### src/rtl/dmem_access_unit_pkg.sv
// Shared RV32I memory-access types used by the MEM-stage data access engine.
package rv32i_types;

    typedef enum logic [1:0] {
        MEM_NONE  = 2'b00,
        MEM_LOAD  = 2'b01,
        MEM_STORE = 2'b10
    } mem_op_t;

    typedef enum logic [2:0] {
        lb  = 3'b000,
        lh  = 3'b001,
        lw  = 3'b010,
        lbu = 3'b100,
        lhu = 3'b101
    } load_funct3_t;

    typedef enum logic [2:0] {
        sb = 3'b000,
        sh = 3'b001,
        sw = 3'b010
    } store_funct3_t;

endpackage

### src/rtl/dmem_access_unit_align.sv
// Combinational width decode: byte-enable mask, lane-shifted store data and
// misalignment detection for one load/store.
module dmem_align
    import rv32i_types::*;
(
    input  logic [2:0]  funct3,
    input  logic [1:0]  mem_op,
    input  logic [1:0]  addr_lsb,
    input  logic [31:0] store_data,
    output logic [3:0]  mask,
    output logic [31:0] shifted_data,
    output logic        misaligned
);

    // Unknown width codes fall through to word handling so they still trap
    // on any non-zero offset rather than silently issuing a partial access.
    always_comb begin
        mask       = 4'b0000;
        misaligned = 1'b0;
        if (mem_op == MEM_LOAD) begin
            case (load_funct3_t'(funct3))
                lb, lbu: mask = 4'b0001 << addr_lsb;
                lh, lhu: begin
                    mask       = 4'b0011 << addr_lsb;
                    misaligned = addr_lsb[0];
                end
                default: begin
                    mask       = 4'b1111;
                    misaligned = (addr_lsb != 2'b00);
                end
            endcase
        end else if (mem_op == MEM_STORE) begin
            case (store_funct3_t'(funct3))
                sb: mask = 4'b0001 << addr_lsb;
                sh: begin
                    mask       = 4'b0011 << addr_lsb;
                    misaligned = addr_lsb[0];
                end
                default: begin
                    mask       = 4'b1111;
                    misaligned = (addr_lsb != 2'b00);
                end
            endcase
        end
    end

    assign shifted_data = store_data << {addr_lsb, 3'b000};

endmodule

### src/rtl/dmem_access_unit.sv
// MEM-stage data access engine: issues one cache request per load/store,
// stalls the pipeline until the response, and holds the result until advance.
module dmem_access_unit
    import rv32i_types::*;
(
    input  logic        clk,
    input  logic        rst,
    input  logic        valid_in,
    input  logic [1:0]  mem_op,
    input  logic [2:0]  funct3,
    input  logic [31:0] addr,
    input  logic [31:0] store_data,
    input  logic        advance,
    output logic        dmem_read,
    output logic        dmem_write,
    output logic [31:0] dmem_addr,
    output logic [31:0] dmem_wdata,
    output logic [3:0]  dmem_byte_en,
    input  logic [31:0] dmem_rdata,
    input  logic        dmem_resp,
    output logic [31:0] mem_rdata_out,
    output logic [3:0]  rmask_out,
    output logic [3:0]  wmask_out,
    output logic [31:0] write_data_out,
    output logic [1:0]  bit_shift_out,
    output logic        trap_out,
    output logic        stall_out
);

    typedef enum logic [1:0] {IDLE, BUSY, DONE} state_t;

    state_t      state_q;
    mem_op_t     op_q;
    logic [31:0] addr_q;
    logic [31:0] wdata_q;
    logic [31:0] rdata_q;
    logic [3:0]  mask_q;
    logic [1:0]  shift_q;

    logic [3:0]  alignMask;
    logic [31:0] alignData;
    logic        misaligned;
    logic        isLoad;
    logic        isStore;
    logic        accept;

    dmem_align u_align (
        .funct3       (funct3),
        .mem_op       (mem_op),
        .addr_lsb     (addr[1:0]),
        .store_data   (store_data),
        .mask         (alignMask),
        .shifted_data (alignData),
        .misaligned   (misaligned)
    );

    assign isLoad  = valid_in && (mem_op == MEM_LOAD);
    assign isStore = valid_in && (mem_op == MEM_STORE);
    assign accept  = (isLoad || isStore) && !misaligned;

    // Responses are only honoured in BUSY, so a reset mid-request drops any late reply.
    always_ff @(posedge clk) begin
        if (rst) begin
            state_q <= IDLE;
            op_q    <= MEM_NONE;
            addr_q  <= '0;
            wdata_q <= '0;
            rdata_q <= '0;
            mask_q  <= '0;
            shift_q <= '0;
        end else begin
            case (state_q)
                IDLE: begin
                    if (accept) begin
                        state_q <= BUSY;
                        op_q    <= mem_op_t'(mem_op);
                        addr_q  <= {addr[31:2], 2'b00};
                        wdata_q <= alignData;
                        mask_q  <= alignMask;
                        shift_q <= addr[1:0];
                        rdata_q <= '0;
                    end
                end
                BUSY: begin
                    if (dmem_resp) begin
                        rdata_q <= (op_q == MEM_LOAD) ? dmem_rdata : 32'h0;
                        state_q <= DONE;
                    end
                end
                DONE: begin
                    if (advance) begin
                        state_q <= IDLE;
                    end
                end
                default: state_q <= IDLE;
            endcase
        end
    end

    always_comb begin
        dmem_read      = 1'b0;
        dmem_write     = 1'b0;
        dmem_addr      = '0;
        dmem_wdata     = '0;
        dmem_byte_en   = '0;
        mem_rdata_out  = '0;
        rmask_out      = '0;
        wmask_out      = '0;
        write_data_out = '0;
        bit_shift_out  = '0;
        trap_out       = 1'b0;
        stall_out      = 1'b0;
        case (state_q)
            IDLE: begin
                stall_out = accept;
                trap_out  = (isLoad || isStore) && misaligned;
                if (isLoad || isStore) begin
                    bit_shift_out = addr[1:0];
                end
                if (accept) begin
                    rmask_out      = isLoad  ? alignMask : 4'b0000;
                    wmask_out      = isStore ? alignMask : 4'b0000;
                    write_data_out = isStore ? alignData : 32'h0;
                end
            end
            default: begin
                stall_out      = (state_q == BUSY);
                dmem_read      = (state_q == BUSY) && (op_q == MEM_LOAD);
                dmem_write     = (state_q == BUSY) && (op_q == MEM_STORE);
                if (state_q == BUSY) begin
                    dmem_addr    = addr_q;
                    dmem_wdata   = wdata_q;
                    dmem_byte_en = mask_q;
                end
                mem_rdata_out  = rdata_q;
                rmask_out      = (op_q == MEM_LOAD)  ? mask_q  : 4'b0000;
                wmask_out      = (op_q == MEM_STORE) ? mask_q  : 4'b0000;
                write_data_out = (op_q == MEM_STORE) ? wdata_q : 32'h0;
                bit_shift_out  = shift_q;
            end
        endcase
    end

endmodule
### config.mk
export PLATFORM = asap7
export DESIGN_NAME = dmem_access_unit
export DESIGN_NICKNAME = d
export VERILOG_FILES = /design/src/rtl/dmem_access_unit_pkg.sv /design/src/rtl/dmem_access_unit_align.sv /design/src/rtl/dmem_access_unit.sv
export SDC_FILE = /design/constraint.sdc
export NUM_CORES = 1
export LEC_CHECK = 0
export BUFFER_PORTS_ARGS = -buffer_cell BUFx2_ASAP7_75t_R
export CAP_MARGIN = 20
export CORE_UTILIZATION = 25
export CORNER = BC
export DETAILED_ROUTE_END_ITERATION = 7
export PLACE_DENSITY = 0.48
export SYNTH_ARGS = -nofsm -noshare
export SYNTH_HDL_FRONTEND = slang
export SYNTH_SLANG_ARGS = --single-unit
export TNS_END_PERCENT = 20
### constraint.sdc
# times in ps, capacitances in fF
create_clock -name clk -period 370 [get_ports clk]
set_input_delay 111 -clock clk [delete_from_list [all_inputs] [get_ports clk]]
set_output_delay 111 -clock clk [all_outputs]
set_load 1 [all_outputs]
==> out/results.txt, run 1 <==
crit-path cells = BUFx12f -> XOR2x2 -> OAI21x1 -> AO22x2 -> NAND2x2 -> BUFx6f -> OAI22x1 -> BUFx3
final setup fails = 13
CTS tree = built
grt ovf = 0
detailed-route wire length per cell = 2.63 um
Final period util = 1.00
CP max FO = 6
Placed Area = 109 um^2
number of global-route vias before repair = 7341
clk sink count = 104
IO Port Bufs = 249
dpl hpwl = 2.11 mm
final hold violation count = 0
#FFs+latches synth = 104
Design Area, Final = 113 um^2
Arrival @ worst endpoint = 260 ps
Vert. Die Dim = 20.8 um
Max-Cap Viols = 0
ratio of cells with drive above 1 in the final layout = 0.410
global-route usage over all layers = 0.0800
CP Capture Point = write_data_out[25]
H-tree level count = 3
Crit. End Element = output port
total CTS buffers = 9
R2R Setup Slk = 129 ps
HP Class = reg2reg
synth unique cells = 35
Worst-Skew Late Latency = 51 ps
Slew headroom = 0.526
Residual DRC = 0
Critical R2R Launch = state_q[0]
Cell Int Power = 0.000771 W
worst path required time = 259 ps
gp weighted congestion = 0.550
Final Max Tran Viols = 0
nets = 1067
first-pass GRT wire length = 4.25 mm
Mapped Cells = 723
die width = 20.8 um
total die area = 431 um^2
Sequential Area = 30.3 um^2
syn_area_per_cell = 0.122 um^2
Cell Rows = 69
dpl ws = -15.2 ps
Root Buffer Master = BUFx4
clock buffer depth = 2
Iteration-0 DRC Markers = 128
reg2reg path depth = 6
P_leak = 69.7 nW
Net Sw Frac = 0.283
Final Critical Period = 371 ps
clock share of power = 0.341
Multi-input gate area = 47.4 um^2
failing checks = negative setup slack
Cell Area, Synth = 87.9 um^2
Detail Route Antenna Nets = 0
most common cell after layout, fill and taps aside = BUFx2
final wirelength = 2.90 mm
most frequent cells in the layout = 224 x BUFx2, 104 x DFFHQNx1, 90 x INVx1, 71 x NOR2x1, 61 x BUFx3
Fillers = 1777
I/O pin cnt = 252
VDD IR-drop max = 2.42 mV
Pwr Density = 9520 nW/um^2
r2r endpoint = rdata_q[10]
RSZ-0062 raised after global routing = yes
leading register cell type out of synthesis = DFFHQNx1
Fin Clk Skew = 3.72 ps
P&R area growth vs syn = 28.4%
yosys warns = 1
largest net degree at the start of global routing = 52
Async SR Flop Fraction = 0
Psw = 0.000304 W
Fmax = 2690 MHz
routed via count = 7834
Critical Path Start Type = input pin
status = finished, violations left
crit-path max cell delay = 30 ps
Core Area = 348 um^2
Clk pin slew, worst setup/hold paths = 22 ps
Ant. Diodes = 0
slowest CP cell = AO22x2
Worst Max-Slew Pin Slew = 152 ps
Seq/Total Area, Yosys = 0.345
CP startpoint = mem_op[0]
vias per inst = 7.10
Pre-antenna DRT Iters = 3
Starting Density = 0.253
Logic pwr share = 0.221
critical path class = in2out
setup slack after layout = -1.49 ps
sequential share of power = 0.438
repair_timing:
item / CTS / global route
gates cloned: 1 / 0
pin swaps: 8 / 10
resized for setup: 27 / 24
hold buffers: 0 / 0
setup buffers: 1 / 1
endpoints found under the setup margin: 32 / 29
per-layer routing:
metal / up-vias / track usage / share of wire / wire length (um)
M1: 3005 / - / - / -
M2: 4245 / 0.196 / 0.43 / 1260
M3: 456 / 0.140 / 0.43 / 1240
M4: 128 / 0.0315 / 0.099 / 287
M5: 0 / 0.0264 / 0.041 / 119
M6: 0 / 0 / 0 / 0
M7: - / 0 / 0 / 0
logic make-up after synthesis:
family | after synthesis | synth area share
and+or+nand+nor | 235 | 0.244
xor gates and xnor gates | 1 | 0.00182
buffers and inverters | 166 | 0.116
DFF | 104 | 0.345
other | 1 | 0.000497
AOI/OAI and AO/OA | 216 | 0.293
stage by stage:
stage	std cells	hold WS, ps	util	TNS (ps)	power, W
3_3_place_gp	1085	45.7	0.312	-260	0.000720
6_report	1104	46.3	0.324	-7.70	0.00107
3_5_place_dp	1085	45.8	0.312	-281	0.000720
4_1_cts	1103	46.7	0.323	-0.199	0.00108
2_1_floorplan	724	43.3	-	0	0.000657
5_1_grt	1104	47.8	0.324	-63.0	0.00110
how the worst min path moves through the flow:
stage	from	end	slack, ps	cells after the start
after floorplan	mask_q[0]	mask_q[0]	43	1
after global placement	rdata_q[11]	rdata_q[11]	46	2
after detailed placement	mask_q[0]	mask_q[0]	46	1
after CTS	rdata_q[18]	rdata_q[18]	47	2
after global routing	rdata_q[16]	rdata_q[16]	48	2
final	rdata_q[18]	rdata_q[18]	46	2
power groups by stage:
stage                     Sequential, W  Clock (W)  Combinational [W]
after floorplan                0.000485          0           0.000172
final                          0.000470   0.000367           0.000237
after global routing           0.000472   0.000383           0.000249
after global placement         0.000488          0           0.000233
after CTS                      0.000470   0.000372           0.000237
after detailed placement       0.000488          0           0.000232
cell type report:
type	instances	area share
multi-input cells	452	0.420
repair buffers	300	0.213
well taps	138	0.0356
flip-flops and latches	104	0.269
tie cells	2	0.000775
inverters	92	0.0359
clock buffers	16	0.0256
cells in the mapped netlist, types with 26 or more instances:
master    instances  area, um^2
AND3x1           57        4.99
DFFHQNx1        104        30.3
INVx1            91        3.98
AOI21x1          28        3.27
AND2x2           26        2.27
OR3x1            44        3.85
BUFx2            54        3.94
AO32x1           33        3.85
NOR2x1           71        6.21
AO21x1           47        4.11
OA211x2          41        4.78
OAI22x1          30        4.37
registers in the layout (all words and copies together), names as in the netlist:
| name | cells |
|---|---|
| rdata_q | 32 |
| wdata_q | 32 |
| addr_q | 30 |
| mask_q | 4 |
| op_q | 2 |
| shift_q | 2 |
| state_q | 2 |
critical path, delay by kind of cell:
family,cells,cell delay [ps]
buf+inv,3,46
compound gates,3,53
simple gates,1,18
xor+xnor,1,27
(Power assumes the default switching activity.)
==> run 2: changes to the inputs <==
--- a/config.mk
+++ b/config.mk
@@ -9,6 +9,7 @@
 export CAP_MARGIN = 20
 export CORE_UTILIZATION = 25
 export CORNER = BC
+export CTS_BUF_LIST = BUFx4_ASAP7_75t_R BUFx8_ASAP7_75t_R BUFx16f_ASAP7_75t_R
 export DETAILED_ROUTE_END_ITERATION = 7
 export PLACE_DENSITY = 0.48
 export SYNTH_ARGS = -nofsm -noshare
==> constraint.sdc (replaced) <==
# times in ps, capacitances in fF
create_clock -name clk -period 320 [get_ports clk]
set_input_delay 96 -clock clk [delete_from_list [all_inputs] [get_ports clk]]
set_output_delay 96 -clock clk [all_outputs]
set_load 1 [all_outputs]
==> out/results.txt, run 2 (synthesis results as in run 1) <==
Vert. Die Dim = 20.8 um (unchanged)
Clk pin slew, worst setup/hold paths = 20 ps (was 22 ps)
dpl ws = -31.7 ps (was -15.2 ps)
Placed Area = 110 um^2 (was 109 um^2)
busiest grt layer = M2 (unchanged)
Psw = 0.000341 W (was 0.000304 W)
IO Port Bufs = 249 (unchanged)
die width = 20.8 um (unchanged)
Design Area, Final = 113 um^2 (about the same)
Root Buffer Master = BUFx4 (unchanged)
final hold violation count = 0 (unchanged)
Logic pwr share = 0.255 (was 0.221)
status = finished, violations left (unchanged)
Starting Density = 0.253 (unchanged)
first-pass GRT wire length = 4.18 mm (was 4.25 mm)
M4 WL post-DR = 285 um (was 287 um)
worst path required time = 224 ps (was 259 ps)
Pre-antenna DRT Iters = 4 (was 3)
I/O pin cnt = 252 (unchanged)
Hold Crit Depth = 2 (unchanged)
crit-path max cell delay = 29 ps (was 30 ps)
critical path class = in2out (unchanged)
Pwr Density = 9720 nW/um^2 (was 9520 nW/um^2)
crit-path cells = BUFx12f -> XOR2x2 -> OAI21x1 -> AO22x2 -> NAND2x2 -> BUFx6f -> OAI22x1 -> BUFx3 (unchanged)
Final Critical Period = 342 ps
Max-Cap Viols = 0 (unchanged)
P&R area growth vs syn = 28.7% (was 28.4%)
nets = 1077 (was 1067)
H-tree level count = 3 (unchanged)
Core Area = 348 um^2 (unchanged)
total CTS buffers = 9 (unchanged)
biggest regs = rdata_q: 32 flops, wdata_q: 32 flops, addr_q: 30 flops (unchanged)
ratio of cells with drive above 1 in the final layout = 0.421 (was 0.410)
GRT M2 Usage = 0.196 (about the same)
VDD IR-drop max = 2.85 mV (was 2.42 mV)
Final Max Tran Viols = 0 (unchanged)
setup slack after layout = -21.5 ps (was -1.49 ps)
wl on M2 = 1.27 mm (was 1.26 mm)
Design Power = 0.00110 W (was 0.00107 W)
Crit. End Element = output port (unchanged)
HP Class = reg2reg (unchanged)
failing checks = negative setup slack (unchanged)
Final period util = 1.07
Ant. Diodes = 0 (unchanged)
M3 routed WL = 1.21 mm (was 1.24 mm)
total die area = 431 um^2 (unchanged)
clock buffer depth = 2 (unchanged)
Slew headroom = 0.501 (was 0.526)
Hold EP = rdata_q[7] (was rdata_q[18])
CP max FO = 8 (was 6)
Iteration-0 DRC Markers = 163 (was 128)
R2R Setup Slk = 104 ps (was 129 ps)
Detail Route Antenna Nets = 0 (unchanged)
Fin Clk Skew = 3.93 ps (was 3.72 ps)
sequential share of power = 0.494 (was 0.438)
most frequent cells in the layout = 214 x BUFx2, 104 x DFFHQNx1, 89 x INVx1, 78 x BUFx3, 71 x NOR2x1 (was 224 x BUFx2, 104 x DFFHQNx1, 90 x INVx1, 71 x NOR2x1, 61 x BUFx3)
Critical Path Start Type = input pin (unchanged)
setup TNS = -482 ps (was -7.70 ps)
Fmax = 2930 MHz
Cell Rows = 69 (unchanged)
routed via count = 7892 (was 7834)
gp weighted congestion = 0.556 (was 0.550)
RSZ-0062 raised after global routing = yes (unchanged)
Net Sw Frac = 0.310 (was 0.283)
Residual DRC = 0 (unchanged)
final setup fails = 33 (was 13)
clk sink count = 104 (unchanged)
global-route usage over all layers = 0.0786 (was 0.0800)
most common cell after layout, fill and taps aside = BUFx2 (unchanged)
Cell Int Power = 0.000759 W (was 0.000771 W)
grt ovf = 0 (unchanged)
vias per inst = 7.09 (was 7.10)
reg2reg path depth = 5 (was 6)
Arrival @ worst endpoint = 246 ps (was 260 ps)
slowest CP cell = AO22x2 (unchanged)
number of global-route vias before repair = 7112 (was 7341)
GR Layer Usage M3 = 0.136 (was 0.140)
CTS tree = built (unchanged)
routing usage on M4 = 0.0327 (was 0.0315)
hold path startpoint = rdata_q[7] (was rdata_q[18])
final wirelength = 2.88 mm (was 2.90 mm)
Worst Max-Slew Pin Slew = 160 ps (was 152 ps)
dpl hpwl = 2.14 mm (was 2.11 mm)
Worst-Skew Late Latency = 51 ps (about the same)
r2r endpoint = rdata_q[10] (unchanged)
clock share of power = 0.250 (was 0.341)
P_leak = 70.0 nW (was 69.7 nW)
detailed-route wire length per cell = 2.58 um (was 2.63 um)
Critical R2R Launch = state_q[1] (was state_q[0])
largest net degree at the start of global routing = 52 (unchanged)
run 2: changes by cell type in the layout (fill, tap and decap cells not counted), moves of 3 or more:
cell,previous run,this run
BUFx2,224,214
INVx3,0,3
BUFx3,61,78
BUFx24,3,0
BUFx4f,3,0
run 2: area by class of cell:
class	instances	area, um^2
Fill cell	1751	235
Multi-Input combinational cell	452	47.5
Sequential cell	104	30.3
Timing Repair Buffer	310	25.5
Inverter	92	4.08
Tap cell	138	4.02
Clock buffer	12	1.37
Clock inverter	3	0.204
Tie cell	2	0.0875
run 2: power groups by stage:
| stage | Clock (W) | Combinational (W) | Sequential [W] |
|---|---|---|---|
| 5_1_grt | 0.000296 | 0.000295 | 0.000545 |
| 2_1_floorplan | 0 | 0.000199 | 0.000561 |
| 6_report | 0.000275 | 0.000281 | 0.000544 |
| 3_3_place_gp | 0 | 0.000275 | 0.000564 |
| 4_1_cts | 0.000283 | 0.000281 | 0.000544 |
| 3_5_place_dp | 0 | 0.000274 | 0.000564 |
run 2: stage by stage:
step / hold slack [ps] / cells / util
after global placement: 45.4 / 1095 / 0.315
final: 45.9 / 1113 / 0.325
after detailed placement: 45.2 / 1095 / 0.315
after floorplan: 43.3 / 724 / -
after CTS: 46.4 / 1113 / 0.324
after global routing: 47.7 / 1113 / 0.325
run 2: layer usage:
layer | vias to the layer above | part of all wire
M5 | 0 | 0.036
M7 | - | 0
M1 | 3024 | -
M3 | 504 | 0.42
M6 | 0 | 0
M4 | 122 | 0.099
M2 | 4242 | 0.44
run 2: worst max-delay path, delay by kind of cell:
family          cells  cell delay (ps)
compound gates      3               51
buf+inv             3               47
xor+xnor            1               26
simple gates        1               19
run 2: what timing repair did:
action                     4_1_cts  5_1_grt
setup buffers                    2        0
setup endpoints to repair       62       68
hold buffers                     0        0
pin swaps                       30       15
gates resized for setup         54       12
gates cloned                     1        0
run 2: worst max path at each step:
| stage | from | end | slack, ps | depth (start not counted) |
|---|---|---|---|---|
| after floorplan | addr[0] | wmask_out[1] | -11 | 8 |
| after global placement | addr[1] | trap_out | -31 | 7 |
| after detailed placement | addr[1] | trap_out | -32 | 7 |
| after CTS | addr[0] | write_data_out[27] | -21 | 8 |
| after global routing | mem_op[0] | write_data_out[27] | -25 | 8 |
| final | mem_op[0] | write_data_out[27] | -22 | 8 |
